`src/rtl/pc_sequencer_pkg.sv`:
```
// Shared types and constants for the fetch-stage PC sequencer.
// State encoding, reset/exception vectors, next-PC source select.
package pc_sequencer_pkg;

  typedef enum logic [1:0] {
    ST_IDLE  = 2'd0,
    ST_FETCH = 2'd1,
    ST_VALID = 2'd2,
    ST_HALT  = 2'd3
  } state_t;

  typedef enum logic [1:0] {
    NPC_SEQ = 2'd0,
    NPC_BR  = 2'd1,
    NPC_JMP = 2'd2,
    NPC_JR  = 2'd3
  } npc_src_t;

  localparam logic [31:0] RESET_PC   = 32'h0000_3000;
  localparam logic [31:0] EXC_VECTOR = 32'h0000_4180;
  localparam logic [31:0] PC_STEP    = 32'd4;

  function automatic logic misaligned(input logic [31:0] a);
    return (a[1:0] != 2'b00);
  endfunction

endpackage

```
`src/rtl/pc_sequencer_npc_select.sv`:
```
// Next-PC selection: priority mux jr > jmp > br_taken > PC+4.
// Ports: i_pc, redirect requests/targets in; o_npc, o_exc out.
// PC_ALIGN_CHECK_EN: misaligned redirect -> EXC_VECTOR, o_exc=1.
// Otherwise redirect targets are word-aligned by clearing bits[1:0].
module npc_select
  import pc_sequencer_pkg::*;
(
  input  logic [31:0] i_pc,
  input  logic        i_br_taken,
  input  logic [31:0] i_br_target,
  input  logic        i_jmp,
  input  logic [31:0] i_jmp_target,
  input  logic        i_jr,
  input  logic [31:0] i_jr_target,
  output logic [31:0] o_npc,
  output logic        o_exc
);

  npc_src_t    w_src;
  logic [31:0] w_tgt;
  logic [31:0] w_seq;

  // Wraps modulo 2^32 with no flag.
  assign w_seq = i_pc + PC_STEP;

  always_comb begin
    w_src = NPC_SEQ;
    w_tgt = w_seq;
    if (i_jr) begin
      w_src = NPC_JR;
      w_tgt = i_jr_target;
    end else if (i_jmp) begin
      w_src = NPC_JMP;
      w_tgt = i_jmp_target;
    end else if (i_br_taken) begin
      w_src = NPC_BR;
      w_tgt = i_br_target;
    end
  end

`ifdef PC_ALIGN_CHECK_EN
  // Sequential PC+4 is always aligned, so only redirects are checked.
  always_comb begin
    o_npc = w_tgt;
    o_exc = 1'b0;
    if (w_src != NPC_SEQ && misaligned(w_tgt)) begin
      o_npc = EXC_VECTOR;
      o_exc = 1'b1;
    end
  end
`else
  always_comb begin
    o_npc = w_tgt & ~32'h3;
    o_exc = 1'b0;
  end
`endif

endmodule

```
`src/rtl/pc_sequencer.sv`:
```
// Fetch-stage controller owning the PC: imem req/ack handshake,
// instruction hand-off to decode, next-PC selection, halt.
// Ports: clk, reset (async high); imem_req/addr/ack/rdata;
// instr/instr_pc/instr_valid/dec_ready; br/jmp/jr redirects;
// halt/halted; exc_pulse. Optional macro: PC_ALIGN_CHECK_EN.
module pc_sequencer
  import pc_sequencer_pkg::*;
(
  input  logic        clk,
  input  logic        reset,
  output logic        imem_req,
  output logic [31:0] imem_addr,
  input  logic        imem_ack,
  input  logic [31:0] imem_rdata,
  output logic [31:0] instr,
  output logic [31:0] instr_pc,
  output logic        instr_valid,
  input  logic        dec_ready,
  input  logic        br_taken,
  input  logic [31:0] br_target,
  input  logic        jmp,
  input  logic [31:0] jmp_target,
  input  logic        jr,
  input  logic [31:0] jr_target,
  input  logic        halt,
  output logic        halted,
  output logic        exc_pulse
);

  state_t      r_state;
  state_t      w_next;
  logic [31:0] r_pc;
  logic [31:0] r_instr;
  logic [31:0] r_instr_pc;
  logic        r_exc;
  logic [31:0] w_npc;
  logic        w_exc;
  logic        w_take;
  logic        w_adv;
  logic        w_cap;

  npc_select u_npc (
    .i_pc         (r_pc),
    .i_br_taken   (br_taken),
    .i_br_target  (br_target),
    .i_jmp        (jmp),
    .i_jmp_target (jmp_target),
    .i_jr         (jr),
    .i_jr_target  (jr_target),
    .o_npc        (w_npc),
    .o_exc        (w_exc)
  );

  // Decode consumed the instruction; halt decides advance vs stop.
  assign w_take = (r_state == ST_VALID) && dec_ready;
  assign w_adv  = w_take && !halt;
  // Ack is only honoured while a request is outstanding.
  assign w_cap  = (r_state == ST_FETCH) && imem_ack;

  always_ff @(posedge clk or posedge reset) begin
    if (reset) r_state <= ST_IDLE;
    else       r_state <= w_next;
  end

  always_comb begin
    w_next = r_state;
    unique case (r_state)
      ST_IDLE:  w_next = ST_FETCH;
      ST_FETCH: if (imem_ack) w_next = ST_VALID;
      ST_VALID: begin
        if (dec_ready) w_next = halt ? ST_HALT : ST_FETCH;
      end
      ST_HALT:  w_next = ST_HALT;
      default:  w_next = ST_IDLE;
    endcase
  end

  always_comb begin
    imem_req    = 1'b0;
    instr_valid = 1'b0;
    halted      = 1'b0;
    unique case (r_state)
      ST_IDLE:  ;
      ST_FETCH: imem_req = 1'b1;
      ST_VALID: instr_valid = 1'b1;
      ST_HALT:  halted = 1'b1;
      default:  ;
    endcase
  end

  always_ff @(posedge clk or posedge reset) begin
    if (reset) begin
      r_pc       <= RESET_PC;
      r_instr    <= '0;
      r_instr_pc <= '0;
      r_exc      <= 1'b0;
    end else begin
      if (w_cap) begin
        r_instr    <= imem_rdata;
        r_instr_pc <= r_pc;
      end
      if (w_adv) r_pc <= w_npc;
      // High only during the FETCH cycle after the vector load.
      r_exc <= w_adv && w_exc;
    end
  end

  assign imem_addr = r_pc;
  assign instr     = r_instr;
  assign instr_pc  = r_instr_pc;
  assign exc_pulse = r_exc;

endmodule
```
`config.mk`:
```
export PLATFORM = asap7
export DESIGN_NAME = pc_sequencer
export DESIGN_NICKNAME = d
export VERILOG_FILES = /design/src/rtl/pc_sequencer_pkg.sv /design/src/rtl/pc_sequencer_npc_select.sv /design/src/rtl/pc_sequencer.sv
export SDC_FILE = /design/constraint.sdc
export NUM_CORES = 1
export LEC_CHECK = 0
export ABC_AREA = 1
export BUFFER_PORTS_ARGS = -buffer_cell BUFx2_ASAP7_75t_R
export CORE_MARGIN = 0.75
export CORE_UTILIZATION = 35
export CORNER = BC
export DETAILED_ROUTE_END_ITERATION = 10
export PLACE_DENSITY_LB_ADDON = 0.3
export SLEW_MARGIN = 20
export SYNTH_ARGS = -nofsm -noshare
export SYNTH_HDL_FRONTEND = slang
export SYNTH_SLANG_ARGS = --single-unit
export TNS_END_PERCENT = 50
```
`constraint.sdc`:
```
# times in ps, capacitances in fF
create_clock -name clk -period 322 [get_ports clk]
set_clock_uncertainty 20 [all_clocks]
set_input_delay 64.4 -clock clk [delete_from_list [all_inputs] [get_ports clk]]
set_output_delay 64.4 -clock clk [all_outputs]
set_load 1 [all_outputs]
```
==> metrics.md, run 1 <==
| Metric | Value |
|---|---|
| CORE AREA | 258 um^2 |
| Final setup viols | 0 |
| Yosys reg bits | 94 |
| Die width | approximately 18 um |
| Seq/Total Area, Yosys | 38.8% |
| GRT Total Usage | 9.27% |
| Hold buffers post-CTS | 0 |
| Cells after synthesis | 737 |
| Via count of the routed design | roughly 7.5k |
| Setup TNS | 0 ps |
| Setup crit end kind | output pin |
| Inserted Clock Buffers | 9 |
| First-pass GRT wire length | 3680 um |
| CP Launch Type | register |
| Max-capacitance violation count | 0 |
| Peak fanout along the critical path | 33 |
| Distinct cells, synth | 31 |
| Number of vias per cell | 6.52 |
| Total Wirelength | 2430 um |
| Routed wire per std cell | 2.10 um |
| CP arrival | ~210 ps |
| Crit path cell chain | INVx1, NOR2x1, BUFx3, BUFx2 |
| Grt ovf | 0 |
| Slew HR | 63.8% |
| Remaining routing DRC violations | 0 |
| Gpl congestion | 0.597 |
| Largest net degree at the start of global routing | 40 |
| Dpl cells | 1,142 |
| CTS sink cnt | 94 |
| Main synth FF type | DFFASRHQNx1 |
| Postcts setup bufs | 0 |
| Initial Utilization | between 30% and 40% |
| DRT Pass-1 Iters | 4 |
| WP data required | 238 ps |
| Outcome | finished clean |
| CTS tree | built |
| Max frequency | between 3000 and 4000 MHz |
| Maximum VDD drop | 7.07 mV |
| Worst Hold Class | input port to register |
| # rows | 59 |
| Mapped Area | 92.0 um^2 |
| Synthesized area per cell | 0.125 um^2 |
| Detailed placement HPWL | 1870 um |
| Drt first-iter violations | 140 |
| Most common cell after layout, fill and taps aside | BUFx2 |
| Slowest CP cell | DFFASRHQNx1 |
| I/O pins | 236 |
| Die area | 314 um^2 |
| Most frequent cells in the layout | BUFx2 (224), INVx1 (122), DFFASRHQNx1 (94), TIEHIx1 (94), NOR2x1 (80) |
| Crit path from | r_state[1] |
| Ant. Diodes | 0 |
| HP Start | jr_target[5] |
| Post-synth ARST share | 100% |
| Crit path buffers/inverters | 3 |
| Worst-Margin Slew | approximately 120 ps |
| RSZ-0062 raised after global routing | no |
| Die Y | 17.7 um |
| H-Tree Depth | 3 |
| Leakage power | approximately 54 nW |
| Share of layout cells above drive strength 1 | 31.6% |
| Crit path time final | roughly 290 ps |
| Final Cycle Share | 90.5% |
| Clk buf depth | 2 |
| Critical R2R Launch | imem_addr[3] |
| Vias in the first global route | 6,861 |
| Post-cts gate resize count | 0 |
| Crit Path Class | register to output pin |
| Post-layout net count | 1,171 |
| Skew-Pair Late Insertion Delay | 53 ps |
| CP top delay family | buffers and inverters |
| Worst path max stage delay | around 55 ps |
| Finished Layout Cells | 1,158 |
| Number of port buffers | between 200 and 250 |
| ANT nets after route | 0 |
| Pwr per Cell Area | roughly 17,000 nW/um^2 |
| CTS root buffer | BUFx4 |
| Clock-pin transition on the worst setup and hold timing paths | 27 ps |
| Area delta synth->final | 26.7% |
| Synth warnings | 1 |
| Max-slew violations | 0 |
| Final hold viol count | 0 |
-- synth_stat cells (2+ instances only) --
cell type / count / area share [%]
INVx1: 124 / 5.9
DFFASRHQNx1: 94 / 39
NOR2x1: 80 / 7.6
AO21x1: 79 / 7.5
OAI21x1: 72 / 9.1
AOI21x1: 61 / 7.7
NAND2x1: 53 / 5.0
BUFx2: 39 / 3.1
AND3x1: 36 / 3.4
OA21x2: 30 / 3.3
AND2x2: 19 / 1.8
BUFx3: 8 / 0.76
AND2x4: 5 / 0.79
NOR2x2: 5 / 0.79
OAI22x1: 5 / 0.79
NAND3x1: 4 / 0.70
INVx2: 3 / 0.19
NAND2x2: 3 / 0.48
OA211x2: 3 / 0.38
AND4x1: 2 / 0.22
BUFx5: 2 / 0.25
-- worst reg2reg max path: stages, from the launching register on --
cell	delay [ps]
DFFASRHQNx1	65
NOR2x2	23
NAND2x2	20
NOR2x2	26
AND2x2	35
AND2x2	22
OAI21x1	10
AOI21x1	9
OAI21x1	9
-- routing by layer --
layer / share of wire, % / routed length (um) / global-route usage (%)
M7: 0 / 0 / 0
M2: 40 / 980 / 21.5
M4: 7.9 / 193 / 2.72
M3: 46 / 1130 / 17.8
M5: 5.4 / 131 / 3.55
M6: 0 / 0 / 0
-- logic make-up (layout without fill, tap and decap cells) --
kind of cell / Yosys count / after routing / share of synthesized area (%)
AOI/OAI and AO/OA: 253 / 253 / 29.3
and+or+nand+nor: 209 / 209 / 21.2
buffers and inverters: 178 / 384 / 10.5
DFF: 94 / 94 / 38.8
other: 2 / 99 / 0.0951
xor gates and xnor gates: 1 / 1 / 0.174
-- flip-flops by register name (all words and copies together), names as in the netlist --
| signal | cells |
|---|---|
| imem_addr | 30 |
| instr | 32 |
| instr_pc | 30 |
| r_state | 2 |
-- area by class of cell --
type,instances,area [um^2]
Tap cell,118,3.44
Multi-Input combinational cell,463,46.7
Clock inverter,7,1.63
Sequential cell,94,35.6
Fill cell,1470,142
Clock buffer,9,0.919
Inverter,127,5.63
Tie cell,99,4.33
Timing Repair Buffer,241,18.2
-- report_power, final --
part / internal (mW) / switching [mW] / total, mW / leakage, nW
clock: 0.0902 / 0.188 / 0.278 / 1.38
combinational: 0.433 / 0.466 / 0.899 / 42.4
sequential: 0.673 / 0.163 / 0.836 / 10.4
-- metrics by stage --
step | util (%) | total power [mW] | setup slack [ps] | hold slack [ps] | instance area (um^2)
after floorplan | - | 1.42 | 105 | 27.5 | 96.2
after global placement | 44.1 | 1.75 | 55.6 | 27.5 | 114
after detailed placement | 44.1 | 1.75 | 54.7 | 27.7 | 114
after CTS | 45.1 | 2.02 | 29.3 | 2.76 | 116
after global routing | 45.1 | 2.09 | 21.6 | 0.940 | 116
final | 45.1 | 2.01 | 30.5 | 2.95 | 116
-- path summary, 6_finish.rpt --
| kind | end | slack (ps) | cells past startpoint |
|---|---|---|---|
| max | imem_req | 31 | 4 |
| min | imem_addr[5] | 3 | 3 |
| max reg2reg | imem_addr[27] | 69 | 8 |
| min reg2reg | instr_pc[6] | 28 | 2 |
| max in group asynchronous | imem_addr[6] | 200 | 3 |
| min in group asynchronous | instr_pc[21] | 9 | 2 |
Power figures use the tool's default switching activity.
==> inputs of run 2 (changes only) <==
--- a/config.mk
+++ b/config.mk
@@ -7,6 +7,7 @@
 export LEC_CHECK = 0
 export ABC_AREA = 1
 export BUFFER_PORTS_ARGS = -buffer_cell BUFx2_ASAP7_75t_R
+export CORE_ASPECT_RATIO = 0.8
 export CORE_MARGIN = 0.75
 export CORE_UTILIZATION = 35
 export CORNER = BC
==> metrics.md, run 2 (synthesis gave the netlist of run 1 again) <==
| Metric | Value |
|---|---|
| I/O pins | 236 (unchanged) |
| Hold buffers post-CTS | 0 (unchanged) |
| Ant. Diodes | 0 (unchanged) |
| Worst hold slack | 3.61 ps (+0.651 ps) |
| Post-cts gate resize count | 0 (unchanged) |
| Worst R2R Path Depth | 8 (unchanged) |
| CP Launch Type | register |
| ANT nets after route | 0 (unchanged) |
| Crit path buffers/inverters | 3 (unchanged) |
| Psw | 0.820 mW (+0.46%) |
| Setup TNS | 0 ps (unchanged) |
| Postcts setup bufs | 0 (unchanged) |
| Share of layout cells above drive strength 1 | 31.7% (+0.066 points) |
| First-pass GRT wire length | 3760 um (+2.1%) |
| Wire length on M3 | 1040 um (-7.4%) |
| Largest register FFs | 32 (unchanged) |
| Largest net degree at the start of global routing | 43 (+7.5%) |
| Post-layout net count | 1,172 (+0.085%) |
| Worst-Margin Slew | 153 ps (+37.3 ps) |
| WP data required | 238 ps (about the same) |
| Final hold viol count | 0 (unchanged) |
| Crit path cell chain | INVx1, NOR2x1, BUFx3, BUFx2 |
| CP top delay family | buffers and inverters |
| M4 wire length | 260 um (+35%) |
| Drt first-iter violations | 143 (+2.1%) |
| Filler instances | 1,436 (-2.3%) |
| Inserted Clock Buffers | 9 (unchanged) |
| Pint | 1.20 mW (about the same) |
| Slew HR | 52.2% (-12 points) |
| Number of vias per cell | 6.56 (+0.66%) |
| DRT Pass-1 Iters | 3 (-1) |
| Reg2reg setup slack | 73 ps (+4 ps) |
| Hold path endpoint | imem_addr[3] |
| Die Y | 16.0 um (-9.7%) |
| Die area | 314 um^2 (+0.11%) |
| Max-capacitance violation count | 0 (unchanged) |
| Number of port buffers | 224 (unchanged) |
| Top sig layer | M5 |
| CP arrival | 205 ps (-2 ps) |
| Clock-pin transition on the worst setup and hold timing paths | 26 ps (about the same) |
| Clk buf depth | 2 (unchanged) |
| GRT Total Usage | 9.53% (+0.26 points) |
| Slowest CP cell | DFFASRHQNx1 |
| Vias in the first global route | 7,046 (+2.7%) |
| CORE AREA | 259 um^2 (+0.31%) |
| Worst path max stage delay | 55 ps (about the same) |
| Setup crit end kind | output pin |
| Critical R2R Launch | imem_addr[2] |
| Via count of the routed design | 7,525 (-0.29%) |
| CTS tree | built |
| RSZ-0062 raised after global routing | no |
| Grt ovf | 0 (unchanged) |
| Leakage power | 54.0 nW (-0.40%) |
| Total Wirelength | 2440 um (+0.49%) |
| Remaining routing DRC violations | 0 (unchanged) |
| Gpl congestion | 0.562 (-5.8%) |
| CTS root buffer | BUFx4 |
| Max-slew violations | 0 (unchanged) |
| H-Tree Depth | 3 (unchanged) |
| Detailed placement HPWL | 1910 um (+1.8%) |
| HP Start | jr_target[3] |
| Die width | 19.6 um (+11%) |
| Routed wire per std cell | 2.13 um (+1.5%) |
| Reg2Reg Capture Point | imem_addr[27] |
| Max frequency | 3450 MHz (+0.68%) |
| Final setup viols | 0 (unchanged) |
| Crit Path Class | register to output pin |
| Peak fanout along the critical path | 33 (unchanged) |
| Logic pwr share | 44.8% (about the same) |
| Outcome | finished clean |
| Skew-Pair Late Insertion Delay | 52 ps (about the same) |
| # rows | 53 (-10%) |
| Reg power frac | 41.2% (-0.3 points) |
| Maximum VDD drop | 4.43 mV (-37%) |
| Pwr per Cell Area | 17,300 nW/um^2 (+0.38%) |
| Most common cell after layout, fill and taps aside | BUFx2 |
| Crit path time final | 290 ps (-1.96 ps) |
| Area delta synth->final | 26.5% |
| Final Cycle Share | 89.9% (-0.61 points) |
| WL M2 | 1010 um (+2.6%) |
| CTS sink cnt | 94 (unchanged) |
| Most frequent cells in the layout | BUFx2 (225), INVx1 (122), DFFASRHQNx1 (94), TIEHIx1 (94), NOR2x1 (80) |
| Switch share | 40.7% (+0.096 points) |
| Clock share of power | 14.0% (+0.2 points) |
| Initial Utilization | 35.5% (-0.11 points) |
| Hold depth | 3 (unchanged) |
| Worst Hold Class | input port to register |
[run 2: cell type report]
type / instances / area (um^2) / share of cell area [%]
clock inverters: 7 / 1.85 / 1.59
tie cells: 99 / 4.33 / 3.72
multi-input cells: 463 / 46.7 / 40.1
repair buffers: 242 / 18.2 / 15.6
clock buffers: 9 / 0.919 / 0.790
flip-flops and latches: 94 / 35.6 / 30.6
well taps: 106 / 3.09 / 2.66
inverters: 127 / 5.63 / 4.84
[run 2: metrics by stage]
stage	util (%)	instance area (um^2)	total power [mW]	instances	worst slack [ps]
2_1_floorplan	-	96.2	1.42	834	105
3_5_place_dp	43.8	113	1.75	1130	51.6
4_1_cts	44.9	116	2.03	1146	31.2
3_3_place_gp	43.8	113	1.75	1130	55.2
6_report	44.9	116	2.02	1147	32.5
5_1_grt	44.9	116	2.10	1147	22.6
[run 2: how the worst max path moves through the flow]
stage                       from             to  slack, ps  depth (start not counted)
floorplan           imem_addr[2]  imem_addr[29]        105                          9
global route          r_state[1]       imem_req         23                          4
global placement        br_taken  imem_addr[20]         55                          6
detailed placement      br_taken  imem_addr[16]         52                          6
finish                r_state[1]       imem_req         32                          4
CTS                   r_state[1]       imem_req         31                          4
[run 2: power groups by stage]
stage / logic (mW) / registers (mW) / clock network (mW)
6_report: 0.904 / 0.832 / 0.282
5_1_grt: 0.957 / 0.845 / 0.300
4_1_cts: 0.912 / 0.832 / 0.286
3_5_place_dp: 0.907 / 0.847 / 0
3_3_place_gp: 0.904 / 0.845 / 0
2_1_floorplan: 0.618 / 0.806 / 0
[run 2: worst register-to-register path, stage delays in order, from the launching register on]
cell and delay [ps]:
DFFASRHQNx1 63, NOR2x2 24, NAND2x2 21, NOR2x2 26
AND2x2 33, AND2x2 20, OAI21x1 10, AOI21x1 9
OAI21x1 9
[run 2: metal layers]
| layer | track usage [%] | up-vias |
|---|---|---|
| M1 | - | 2845 |
| M3 | 16.8 | 485 |
| M4 | 3.50 | 142 |
| M2 | 23.4 | 4053 |
| M5 | 3.35 | 0 |
| M6 | 0 | 0 |
| M7 | 0 | - |
==> inputs of run 3 (changes only) <==
--- a/config.mk
+++ b/config.mk
@@ -11,6 +11,7 @@
 export CORE_MARGIN = 0.75
 export CORE_UTILIZATION = 35
 export CORNER = BC
+export CTS_BUF_LIST = BUFx8_ASAP7_75t_R
 export DETAILED_ROUTE_END_ITERATION = 10
 export PLACE_DENSITY_LB_ADDON = 0.3
 export SLEW_MARGIN = 20
==> metrics.md, run 3 (synthesis gave the netlist of run 1 again) <==
| Metric | Value |
|---|---|
| Outcome | finished clean |
| CP Launch Type | register |
| Psw | 0.826 mW (+0.65%) |
| Area delta synth->final | 27.1% |
| H-Tree Depth | 3 (unchanged) |
| Switch share | 39.6% (-1.0 points) |
| Drt first-iter violations | 165 (+15%) |
| CTS tree | built |
| Remaining routing DRC violations | 0 (unchanged) |
| Via count of the routed design | 7,511 (-0.19%) |
| Postcts setup bufs | 0 (unchanged) |
| Vias in the first global route | 7,035 (-0.16%) |
| Clock-pin transition on the worst setup and hold timing paths | 17 ps (-9 ps) |
| Reg2Reg Capture Point | imem_addr[27] |
| Ant. Diodes | 0 (unchanged) |
| Max-capacitance violation count | 0 (unchanged) |
| Dpl cells | 1,130 (unchanged) |
| Tot Pwr | 2.08 mW (+3.3%) |
| Detailed placement HPWL | 1910 um (unchanged) |
| Number of port buffers | 224 (unchanged) |
| Slowest CP cell | DFFASRHQNx1 |
| Logic pwr share | 43.4% (-1.4 points) |
| Worst Hold Class | input port to register |
| Crit path from | r_state[1] |
| Reg2reg setup slack | 73 ps (about the same) |
| Filler instances | 1,435 (-0.070%) |
| Largest net degree at the start of global routing | 43 (unchanged) |
| Worst path max stage delay | 53 ps (-2 ps) |
| Crit path cell chain | INVx1, NOR2x1, BUFx3, BUFx2 |
| Hold buffers post-CTS | 0 (unchanged) |
| WP data required | 238 ps (about the same) |
| Post-cts gate resize count | 0 (unchanged) |
| CORE AREA | 259 um^2 (unchanged) |
| Reg power frac | 40.0% (-1.2 points) |
| Total Wirelength | 2440 um (about the same) |
| Post-layout net count | 1,171 (-0.085%) |
| # rows | 53 (unchanged) |
| I/O pins | 236 (unchanged) |
| Clk buf depth | 2 (unchanged) |
| Largest register FFs | 32 (unchanged) |
| CTS sink cnt | 94 (unchanged) |
| Max frequency | 3580 MHz (+3.8%) |
| RSZ-0062 raised after global routing | no |
| Routed wire per std cell | 2.13 um (about the same) |
| Crit Path Class | register to output pin |
| Register Area | 35.6 um^2 (unchanged) |
| CP endpoint | imem_req |
| Setup crit end kind | output pin |
| Setup TNS | 0 ps (unchanged) |
| Number of vias per cell | 6.55 (about the same) |
| Top sig layer | M5 |
| Core Util, Final | 45.1% (+0.23 points) |
| Inserted Clock Buffers | 9 (unchanged) |
| Initial Utilization | 35.5% (unchanged) |
| M4 wire length | 260 um (unchanged) |
| GRT Total Usage | 9.53% (unchanged) |
| Skew-Pair Late Insertion Delay | 44 ps (-8 ps) |
| DRT Pass-1 Iters | 4 (+1) |
| Final setup viols | 0 (unchanged) |
| Finished Layout Cells | 1,146 (-0.087%) |
| Final hold viol count | 0 (unchanged) |
| Hold depth | 3 (unchanged) |
| Final Cycle Share | 86.6% (-3.3 points) |
| Worst R2R Path Depth | 8 (unchanged) |
| First-pass GRT wire length | 3760 um (about the same) |
| WL M2 | 1000 um (-0.40%) |
| Die width | 19.6 um (unchanged) |
| Pwr per Cell Area | 17,800 nW/um^2 (+2.7%) |
| ANT nets after route | 0 (unchanged) |
| Critical R2R Launch | imem_addr[3] |
| Gpl congestion | 0.562 (unchanged) |
| Die Y | 16.0 um (unchanged) |
| Crit path time final | 279 ps (-10.5 ps) |
| Leakage power | 54.7 nW (+1.2%) |
| CTS root buffer | BUFx8 |
| Max-slew violations | 0 (unchanged) |
| Worst-Margin Slew | 154 ps (+1.39 ps) |
| Area of the multi-input gates | 46.7 um^2 (unchanged) |
| Most frequent cells in the layout | BUFx2 (224), INVx1 (122), DFFASRHQNx1 (94), TIEHIx1 (94), NOR2x1 (80) |
| Die area | 314 um^2 (unchanged) |
| Share of layout cells above drive strength 1 | 31.6% (-0.066 points) |
| Peak fanout along the critical path | 33 (unchanged) |
| Slew HR | 51.8% (-0.44 points) |
| Maximum VDD drop | 3.61 mV (-19%) |
| CP arrival | 195 ps (-11 ps) |
| Wire length on M3 | 1050 um (+0.29%) |
| Clock share of power | 16.6% (+2.6 points) |
| Grt ovf | 0 (unchanged) |
| Most common cell after layout, fill and taps aside | BUFx2 |
| Pint | 1.26 mW (+5.0%) |
run 3: worst min path at each step:
stage             startpoint             to  slack (ps)
4_1_cts         jr_target[2]   imem_addr[2]          11
6_report        jr_target[2]   imem_addr[2]          13
5_1_grt         jr_target[2]   imem_addr[2]          11
3_5_place_dp       instr[18]      instr[18]          28
2_1_floorplan  imem_addr[13]  imem_addr[13]          28
3_3_place_gp       instr[30]      instr[30]          28
run 3: power groups by stage:
stage               clock (mW)  combinational, mW  sequential, mW
detailed placement           0              0.907           0.847
CTS                      0.350              0.911           0.835
floorplan                    0              0.618           0.806
global placement             0              0.904           0.845
finish                   0.345              0.904           0.834
global route             0.364              0.957           0.847
run 3: worst max-delay path: cells and delay by family, from the launching register on:
family / cells / cell delay [ps]
buffers and inverters: 3 / 79
flip-flops: 1 / 53
AND/OR/NAND/NOR: 1 / 17
run 3: cell type report:
cell class                 instances  share of cell area [%]
clock buffer                       9                    1.35
clock inverter                     7                    1.58
inverter                         127                    4.82
multi-input combinational        463                    39.9
sequential                        94                    30.5
tap                              106                    2.64
tie                               99                    3.71
timing repair buffer             241                    15.5
run 3: per-layer routing:
layer	global-route usage, %	vias up
M5	3.38	0
M4	3.54	138
M3	16.8	495
M7	0	-
M1	-	2843
M2	23.4	4035
M6	0	0
run 3: stage by stage:
stage                     worst slack, ps  cell area, um^2  hold WS (ps)
after detailed placement             51.6              113          27.6
after floorplan                       105             96.2          27.5
after CTS                            41.6              117          11.2
final                                43.0              117          12.7
after global routing                 33.6              117          10.6
after global placement               55.2              113          27.5
